File: config.mk
export PLATFORM = asap7
export DESIGN_NAME = inst_loader
export DESIGN_NICKNAME = d
export VERILOG_FILES = /design/src/rtl/inst_loader.sv
export SDC_FILE = /design/constraint.sdc
export NUM_CORES = 1
export LEC_CHECK = 0
export BUFFER_PORTS_ARGS = -buffer_cell BUFx4_ASAP7_75t_R
export CAP_MARGIN = 5
export CELL_PAD_IN_SITES_DETAIL_PLACEMENT = 2
export CELL_PAD_IN_SITES_GLOBAL_PLACEMENT = 2
export CORE_MARGIN = 1.5
export CORE_UTILIZATION = 40
export CORNER = BC
export DETAILED_ROUTE_END_ITERATION = 8
export GPL_ROUTABILITY_DRIVEN = 1
export PLACE_DENSITY_LB_ADDON = 0.1
export SYNTH_ARGS = -nofsm -noshare
export SYNTH_HDL_FRONTEND = slang
export SYNTH_SLANG_ARGS = --single-unit
File: constraint.sdc
# times in ps, capacitances in fF
create_clock -name Clk -period 300 [get_ports Clk]
set_input_delay 30 -clock Clk [delete_from_list [all_inputs] [get_ports Clk]]
set_output_delay 30 -clock Clk [all_outputs]
set_load 2 [all_outputs]
File: src/rtl/inst_loader.sv
// inst_loader: boot-time program loader in front of the instruction memory.
// It parses a framed byte stream: 0xA5, LEN_LO, LEN_HI, then 4*N data bytes
// (little-endian words), then an XOR checksum of the data bytes. The core is
// held in reset until a complete image has been written and the checksum
// has matched.
//
// Optional build macro: LOADER_TIMEOUT_EN. When it is defined, an inter-byte
// idle counter forces the error state after TIMEOUT_CYC cycles without a
// byte while a frame is in progress. When it is not defined, the loader waits
// indefinitely in every state.
//
// Handshake: a byte transfers on a rising Clk edge where Rx_valid && Rx_ready.
// Rx_ready depends only on registered state (it is low only in RUN), so the
// sender may hold Rx_valid/Rx_data for as long as it likes, and no
// combinational path runs from Rx_valid to Rx_ready.
module inst_loader #(
    parameter int unsigned ADDR_W      = 32,
    parameter int unsigned DEPTH_WORDS = 256,
    parameter int unsigned TIMEOUT_CYC = 100000
) (
    input  logic              Clk,
    input  logic              Rst_n,
    input  logic              Rx_valid,
    input  logic [7:0]        Rx_data,
    output logic              Rx_ready,
    output logic              Imem_wr_en,
    output logic [ADDR_W-1:0] Imem_wr_addr,
    output logic [31:0]       Imem_wr_data,
    output logic              Core_rst_n,
    output logic              Load_done,
    output logic              Err,
    output logic [2:0]        o_dbg_state
);

    // The word index must be able to reach DEPTH_WORDS itself.
    localparam int unsigned IDX_W = $clog2(DEPTH_WORDS + 1);

    typedef enum logic [2:0] {
        S_IDLE = 3'd0,
        S_LEN0 = 3'd1,
        S_LEN1 = 3'd2,
        S_DATA = 3'd3,
        S_CSUM = 3'd4,
        S_RUN  = 3'd5,
        S_ERR  = 3'd6
    } state_t;

    state_t            r_state;
    state_t            w_state_nxt;
    logic [15:0]       r_len;
    logic [IDX_W-1:0]  r_idx;
    logic [1:0]        r_lane;
    logic [23:0]       r_word;
    logic [7:0]        r_csum;
    logic              r_wr_en;
    logic [ADDR_W-1:0] r_wr_addr;
    logic [31:0]       r_wr_data;

    logic              w_acc;
    logic [15:0]       w_len_new;
    logic              w_len_oversize;
    logic [IDX_W-1:0]  w_idx_inc;
    logic              w_last_word;
    logic              w_timeout;

    assign Rx_ready       = (r_state != S_RUN);
    assign w_acc          = Rx_valid && Rx_ready;
    assign w_len_new      = {Rx_data, r_len[7:0]};
    assign w_len_oversize = ({16'd0, w_len_new} > DEPTH_WORDS);
    assign w_idx_inc      = r_idx + IDX_W'(1);
    assign w_last_word    = (32'(w_idx_inc) == 32'(r_len));

`ifdef LOADER_TIMEOUT_EN
    localparam int unsigned CNT_W = $clog2(TIMEOUT_CYC + 1);

    logic [CNT_W-1:0] r_idle_cnt;
    logic             w_cnt_active;

    assign w_cnt_active = (r_state == S_LEN0) || (r_state == S_LEN1) ||
                          (r_state == S_DATA) || (r_state == S_CSUM);
    assign w_timeout    = w_cnt_active && !w_acc &&
                          (r_idle_cnt == CNT_W'(TIMEOUT_CYC - 1));

    // Idle counter: cleared by every accepted byte and outside a frame.
    always_ff @(posedge Clk or negedge Rst_n) begin
        if (!Rst_n) begin
            r_idle_cnt <= '0;
        end else if (!w_cnt_active || w_acc) begin
            r_idle_cnt <= '0;
        end else begin
            r_idle_cnt <= r_idle_cnt + CNT_W'(1);
        end
    end
`else
    localparam int unsigned UNUSED_TIMEOUT_CYC = TIMEOUT_CYC;

    assign w_timeout = 1'b0;
`endif

    // State register.
    always_ff @(posedge Clk or negedge Rst_n) begin
        if (!Rst_n) begin
            r_state <= S_IDLE;
        end else begin
            r_state <= w_state_nxt;
        end
    end

    // Next-state decode; RUN and ERR are terminal until reset.
    always_comb begin
        w_state_nxt = r_state;
        case (r_state)
            S_IDLE: if (w_acc && Rx_data == 8'hA5) w_state_nxt = S_LEN0;
            S_LEN0: if (w_acc) w_state_nxt = S_LEN1;
            S_LEN1: begin
                if (w_acc) begin
                    if (w_len_oversize)        w_state_nxt = S_ERR;
                    else if (w_len_new == '0)  w_state_nxt = S_CSUM;
                    else                       w_state_nxt = S_DATA;
                end
            end
            S_DATA: if (w_acc && r_lane == 2'd3 && w_last_word) w_state_nxt = S_CSUM;
            S_CSUM: if (w_acc) w_state_nxt = (Rx_data == r_csum) ? S_RUN : S_ERR;
            default: w_state_nxt = r_state;
        endcase
        if (w_timeout) w_state_nxt = S_ERR;
    end

    // Datapath: length capture, word assembly, checksum and write strobe.
    always_ff @(posedge Clk or negedge Rst_n) begin
        if (!Rst_n) begin
            r_len     <= '0;
            r_idx     <= '0;
            r_lane    <= '0;
            r_word    <= '0;
            r_csum    <= '0;
            r_wr_en   <= 1'b0;
            r_wr_addr <= '0;
            r_wr_data <= '0;
        end else begin
            r_wr_en <= 1'b0;
            if (w_acc) begin
                case (r_state)
                    S_LEN0: r_len[7:0]  <= Rx_data;
                    S_LEN1: r_len[15:8] <= Rx_data;
                    S_DATA: begin
                        r_csum <= r_csum ^ Rx_data;
                        r_lane <= r_lane + 2'd1;
                        if (r_lane == 2'd3) begin
                            r_wr_data <= {Rx_data, r_word};
                            r_wr_addr <= ADDR_W'(r_idx) << 2;
                            r_wr_en   <= 1'b1;
                            r_idx     <= w_idx_inc;
                        end else begin
                            r_word <= {Rx_data, r_word[23:8]};
                        end
                    end
                    default: ;
                endcase
            end
        end
    end

    assign Imem_wr_en   = r_wr_en;
    assign Imem_wr_addr = r_wr_addr;
    assign Imem_wr_data = r_wr_data;
    assign Core_rst_n   = (r_state == S_RUN);
    assign Load_done    = (r_state == S_RUN);
    assign Err          = (r_state == S_ERR);
    assign o_dbg_state  = r_state;

endmodule

==> metrics.txt, run 1 <==
post-CTS sizing 0; reg2reg path depth 6; worst slack, placed 47.65 ps; Die W 16.81 µm; FF-to-FF setup slack 43 ps; Reg2Reg Capture Point o_dbg_state[2]; share of cells above drive strength 1 0.3139; post-synthesis cell count 499; Startpoint Class flip-flop; initial cell density of the core 0.4107; Placed Instances 734; post-DP HPWL 1095 µm; setup bufs post-CTS 0; Port-buffer cells 59; Synth Flop Type DFFASRHQNx1; crit end category flip-flop; Die Ht 16.81 µm; Fmax 3895 MHz; Crit Path Class flip-flop to flip-flop; Unique masters post-synth 36; Tmin final 256.8 ps; peak supply drop 0.004837 V; drt first pass iters 3; ANT nets after route 0; first-pass GRT wire length 2442 µm; leading area contributor after synthesis DFFASRHQNx1; ant diodes 0; CTS Buf Count 9; Wirelength per Cell 2.013 µm; Yosys top cell area share 0.5164; CTS max path bufs 2; top cells by area, synth DFFASRHQNx1, OA21x2, XNOR2x2, NAND2x1, BUFx2; Mapped Area 76.34 µm²; register bit total from synthesis 104; gpl congestion 0.5174; Clock transition at path regs 23 ps; FFs w/ async S/R, synth 1.000; unrepaired setup endpoints after global routing false; post-DR vias/cell 6.101; final hold viol count 3; fin. max-slew vios 21; Nets 660; initial DRC count 78; Post-Route Utilization 0.4795; Clk Latency, worst-skew pair 50 ps; num rows 50; Data arrival, critical path 294 ps; CTS tree done; cell area power density 25530 nW/µm²; clock skew 3.992 ps; Fin Hold WS -3.033 ps; drt total wl 1516 µm; crit path max fanout 8; Ys Warns 1; via count 4594; Reg2Reg Launch Point r_idx[2]; worst slew pin tran 332.2 ps; setup slack after layout 43.25 ps; fillers 1208; drc violations 0; vias in the first global route 4625; Finished Layout Cells 753; Area growth, synth to finish 16.77%; Hold Path Class input pin to async pin; All-Layer GR Usage 0.06729; failing checks negative hold slack, max-slew violations; status finished, violations left; Die Area 282.7 µm²; max cap viols 0; Max-slew headroom -0.03827; total negative slack 0 ps; grt total ovfl 0; # IOs 83; clk sinks 104; largest net degree at the start of global routing 105; Final setup viols 0; crit share post-route 0.8558; Leakage 46.97 nW; htree depth 3; Avg Synthesized Cell Area 0.1530 µm²; Critical Path RT 338 ps; clock root cell BUFx4; register area share after synthesis 0.5164; core area 185.9 µm²
[sequential cells by signal, indices dropped and copies added (netlist names)]
signal,count
Imem_wr_addr,9
Imem_wr_data,32
Imem_wr_en,1
o_dbg_state,3
r_csum,8
r_idx,9
r_lane,2
r_len,16
r_word,24
[Yosys cell counts (2+ instances only)]
master and instances:
OR3x1 10, AOI21x1 17, AND3x1 15, OR5x1 6, AND2x2 29, XNOR2x2 24, BUFx6f 2, NOR2x1 31
OR3x2 2, BUFx4f 3, AO21x1 34, INVx2 3, NOR3x1 2, OAI21x1 2, INVx1 47, DFFASRHQNx1 104
XOR2x2 13, AND4x1 5, OA21x2 41, XNOR2x1 2, OR4x1 4, NAND2x1 39, BUFx2 45, BUFx3 6
OR4x2 2
[power by group]
group	switching (mW)	internal, mW	total [mW]
Combinational	0.438	0.564	1.00
Sequential	0.158	0.825	0.983
Clock	0.184	0.107	0.291
Total	0.781	1.50	2.28
[worst max-delay path, cell delays in order, from the launching register on]
cell and delay (ps):
DFFASRHQNx1 63, OR5x1 60, OR3x1 30, XNOR2x1 16
OR5x1 39, NAND3x1 17, OA21x2 17
[how the worst max path moves through the flow]
stage | from | to | slack (ps) | cells past startpoint
global route | o_dbg_state[0] | Imem_wr_data[9] | 36 | 8
global placement | r_idx[2] | o_dbg_state[2] | 50 | 6
CTS | r_idx[2] | o_dbg_state[2] | 44 | 6
floorplan | r_idx[3] | o_dbg_state[2] | 71 | 8
detailed placement | r_idx[2] | o_dbg_state[2] | 48 | 6
finish | r_idx[2] | o_dbg_state[2] | 43 | 6
[final cells by class]
cell class              instances  area (µm²)  share of cell area
clock buffers                  10       1.152             0.01292
clock inverters                 5      0.6707            0.007524
inverters                      51       2.304             0.02584
multi-input cells             286       30.08              0.3374
flip-flops and latches        104       39.42              0.4423
well taps                     100       2.916             0.03271
tie cells                     127       5.555             0.06232
repair buffers                 70       7.042             0.07900
[layer usage]
layer,up-vias,wire length (µm),GRT usage
M7,-,0,0
M6,0,0,0
M5,0,45,0.01889
M4,56,96,0.02036
M3,175,754,0.1376
M2,2630,621,0.1509
M1,1733,-,-
[metrics by stage]
stage | power (mW) | cell area [µm²]
floorplan | 1.765 | 81.81
global placement | 1.995 | 87.03
detailed placement | 2.014 | 87.03
CTS | 2.298 | 88.85
global route | 2.365 | 89.14
finish | 2.276 | 89.14
[cells by family (layout without fill, tap and decap cells)]
logic type	after synthesis	after routing	share of synthesized area
other	2	127	0.001146
AOI/OAI and AO/OA	96	96	0.1285
xor gates and xnor gates	39	39	0.08231
and+or+nand+nor	151	151	0.1832
buffers and inverters	107	136	0.08843
DFF	104	104	0.5164
[what timing repair did]
item,in CTS,in global routing
endpoints found under the hold margin,0,4
hold buffers,0,4
endpoints found under the setup margin,0,0
[cell usage in the layout (no fill, tap or decap), types with 2 or more instances in the layout]
master       count
AND2x2          29
AND3x1          15
AND4x1           5
AO21x1          34
AOI21x1         17
BUFx2            4
BUFx3            5
BUFx4           68
BUFx6f           2
DFFASRHQNx1    104
INVx1           47
INVx2            3
INVx3            2
INVx4            2
NAND2x1         39
NOR2x1          31
NOR3x1           2
OA21x2          41
OAI21x1          2
OR3x1           10
OR3x2            2
OR4x1            4
OR4x2            2
OR5x1            6
TIEHIx1        104
TIELOx1         23
XNOR2x1          2
XNOR2x2         24
XOR2x2          13
(Power assumes the default switching activity.)
==> run 2, diff against run 1 <==
clock period = 276 ps   (was 300 ps; I/O delays follow)
==> run 2 against run 1 <==
The run now ends clean; final cell count grew 1.7%; combinational power is 11% higher; worst hold slack better by 7.6 ps; clock skew rose by 0.19 ps; sequential share of layout area decreased by 0.43 points; first-iteration DRC count decreased by 6.4%; non-clock buffer count is 12 higher; design area is 0.98% higher; register-to-register slack worse by 15 ps; via count up 2.5%; largest power group unchanged.
==> metrics.txt, run 2 (synthesis gave the netlist of run 1 again) <==
Tmin final 247.4 ps (-9.382 ps); Crit Path Class flip-flop to flip-flop; # IOs 83 (unchanged); drt first pass iters 2 (-1); routed wl M3 779 µm (+3.3%); Clk Latency, worst-skew pair 50 ps (about the same); post-DR vias/cell 6.148 (+0.76%); max cap viols 0 (unchanged); crit end category flip-flop; drc violations 0 (unchanged); Critical Path RT 314 ps (-23 ps); Hold Path Class input pin to async pin; register area 39.42 µm² (unchanged); Data arrival, critical path 286 ps (-9 ps); unrepaired setup endpoints after global routing false; num rows 50 (unchanged); Die Area 282.7 µm² (unchanged); critical-path cell list OR5x1 -> OR3x1 -> XNOR2x1 -> OR5x1 -> NAND3x1 -> OA21x2; top routing layer used M5; core area 185.9 µm² (unchanged); first-pass GRT wire length 2549 µm (+4.4%); Die W 16.81 µm (unchanged); final hold viol count 0 (-3); Wirelength per Cell 2.080 µm (+3.3%); fillers 1182 (-2.2%); Startpoint Class flip-flop; fin. max-slew vios 0 (-100%); post-DP HPWL 1141 µm (+4.2%); largest net degree at the start of global routing 43 (-59%); clk sinks 104 (unchanged); ANT nets after route 0 (unchanged); Clock transition at path regs 23 ps (about the same); Leakage 47.90 nW (+2.0%); htree depth 3 (unchanged); clock root cell BUFx4; Nets 672 (+1.8%); clock skew 4.183 ps (+0.1905 ps); drt total wl 1593 µm (+5.1%); Area growth, synth to finish 17.91%; total negative slack 0 ps (unchanged); post-CTS sizing 0 (unchanged); Slowest-stage cell, CP DFFASRHQNx1; Final setup viols 0 (unchanged); DRT M2 WL 652 µm (+5.0%); peak supply drop 0.005004 V (+3.5%); Die Ht 16.81 µm (unchanged); ant diodes 0 (unchanged); worst slew pin tran 107.0 ps (-225.2 ps); CP most frequent cell OR5x1; Final Cell Area 90.02 µm² (+0.98%); CTS max path bufs 2 (unchanged); Max-slew headroom 0.6655 (+0.7037); All-Layer GR Usage 0.07029 (+0.003002); status complete, no violations; grt total ovfl 0 (unchanged); cell area power density 27640 nW/µm² (+8.3%); routed wl M4 109 µm (+14%); via count 4709 (+2.5%); max FFs per register 32 (unchanged); CTS tree done; crit path max fanout 9 (+1); area post-placement 87.76 µm² (+0.84%); initial cell density of the core 0.4107 (unchanged); slowest stage delay, CP 68 ps (+6 ps); share of cells above drive strength 1 0.3273 (+0.01339); CTS Buf Count 9 (unchanged); area of the multi-input gates 30.08 µm² (unchanged); crit share post-route 0.8963 (+0.04043); gpl congestion 0.5171 (about the same); vias in the first global route 4665 (+0.86%); Port-buffer cells 59 (unchanged); initial DRC count 73 (-6.4%); most frequent cells in the layout DFFASRHQNx1, TIEHIx1, BUFx4, INVx1, OA21x2; Fmax 4043 MHz (+3.8%)
-- run 2: where the power goes --
group | internal [mW] | switching, mW | leakage (nW)
Combinational | 0.623 | 0.486 | 33.9
Clock | 0.109 | 0.204 | 1.21
Sequential | 0.893 | 0.172 | 12.8
Total | 1.63 | 0.862 | 47.9
-- run 2: path summary, 6_finish.rpt --
path                             from  depth (start not counted)  slack, ps          endpoint
min reg2reg                 r_word[5]                          1         41         r_word[5]
min                             Rst_n                          3          5  Imem_wr_data[29]
min in group Clk           Rx_data[7]                          2          5          r_len[7]
max                          r_idx[1]                          6         29    o_dbg_state[2]
max reg2reg                  r_idx[1]                          6         29    o_dbg_state[2]
max in group asynchronous       Rst_n                          3        230         r_csum[0]
-- run 2: metal layers --
layer  global-route usage  vias to the layer above
M1                      -                     1757
M2                 0.1611                     2712
M3                 0.1392                      187
M4                0.02133                       53
M5                0.02175                        0
M6                      0                        0
M7                      0                        -
-- run 2: critical path: cells and delay by family, from the launching register on --
| kind | cells | cell delay [ps] |
|---|---|---|
| simple gates | 4 | 132 |
| flops | 1 | 68 |
| xor+xnor | 1 | 16 |
| compound gates | 1 | 17 |
-- run 2: repair_timing --
item / 4_1_cts / 5_1_grt
setup buffers: 0 / 0
hold buffers: 8 / 1
hold endpoints to repair: 44 / 1
-- run 2: cell type report --
cell class / count / share of cell area
tap: 100 / 0.03239
multi-input combinational: 286 / 0.3341
tie: 127 / 0.06171
timing repair buffer: 82 / 0.09038
inverter: 51 / 0.02559
sequential: 104 / 0.4380
clock inverter: 6 / 0.005669
clock buffer: 10 / 0.01215
-- run 2: metrics by stage --
| step | cells | hold slack (ps) | utilization | total power, mW | setup slack (ps) |
|---|---|---|---|---|---|
| global route | 766 | 1.822 | 0.4842 | 2.582 | 22.72 |
| global placement | 741 | 40.27 | 0.4721 | 2.178 | 36.54 |
| CTS | 765 | 0.1837 | 0.4838 | 2.510 | 29.47 |
| finish | 766 | 4.550 | 0.4842 | 2.488 | 28.63 |
| floorplan | 624 | 10.70 | - | 1.918 | 46.69 |
| detailed placement | 741 | 40.46 | 0.4721 | 2.202 | 32.73 |
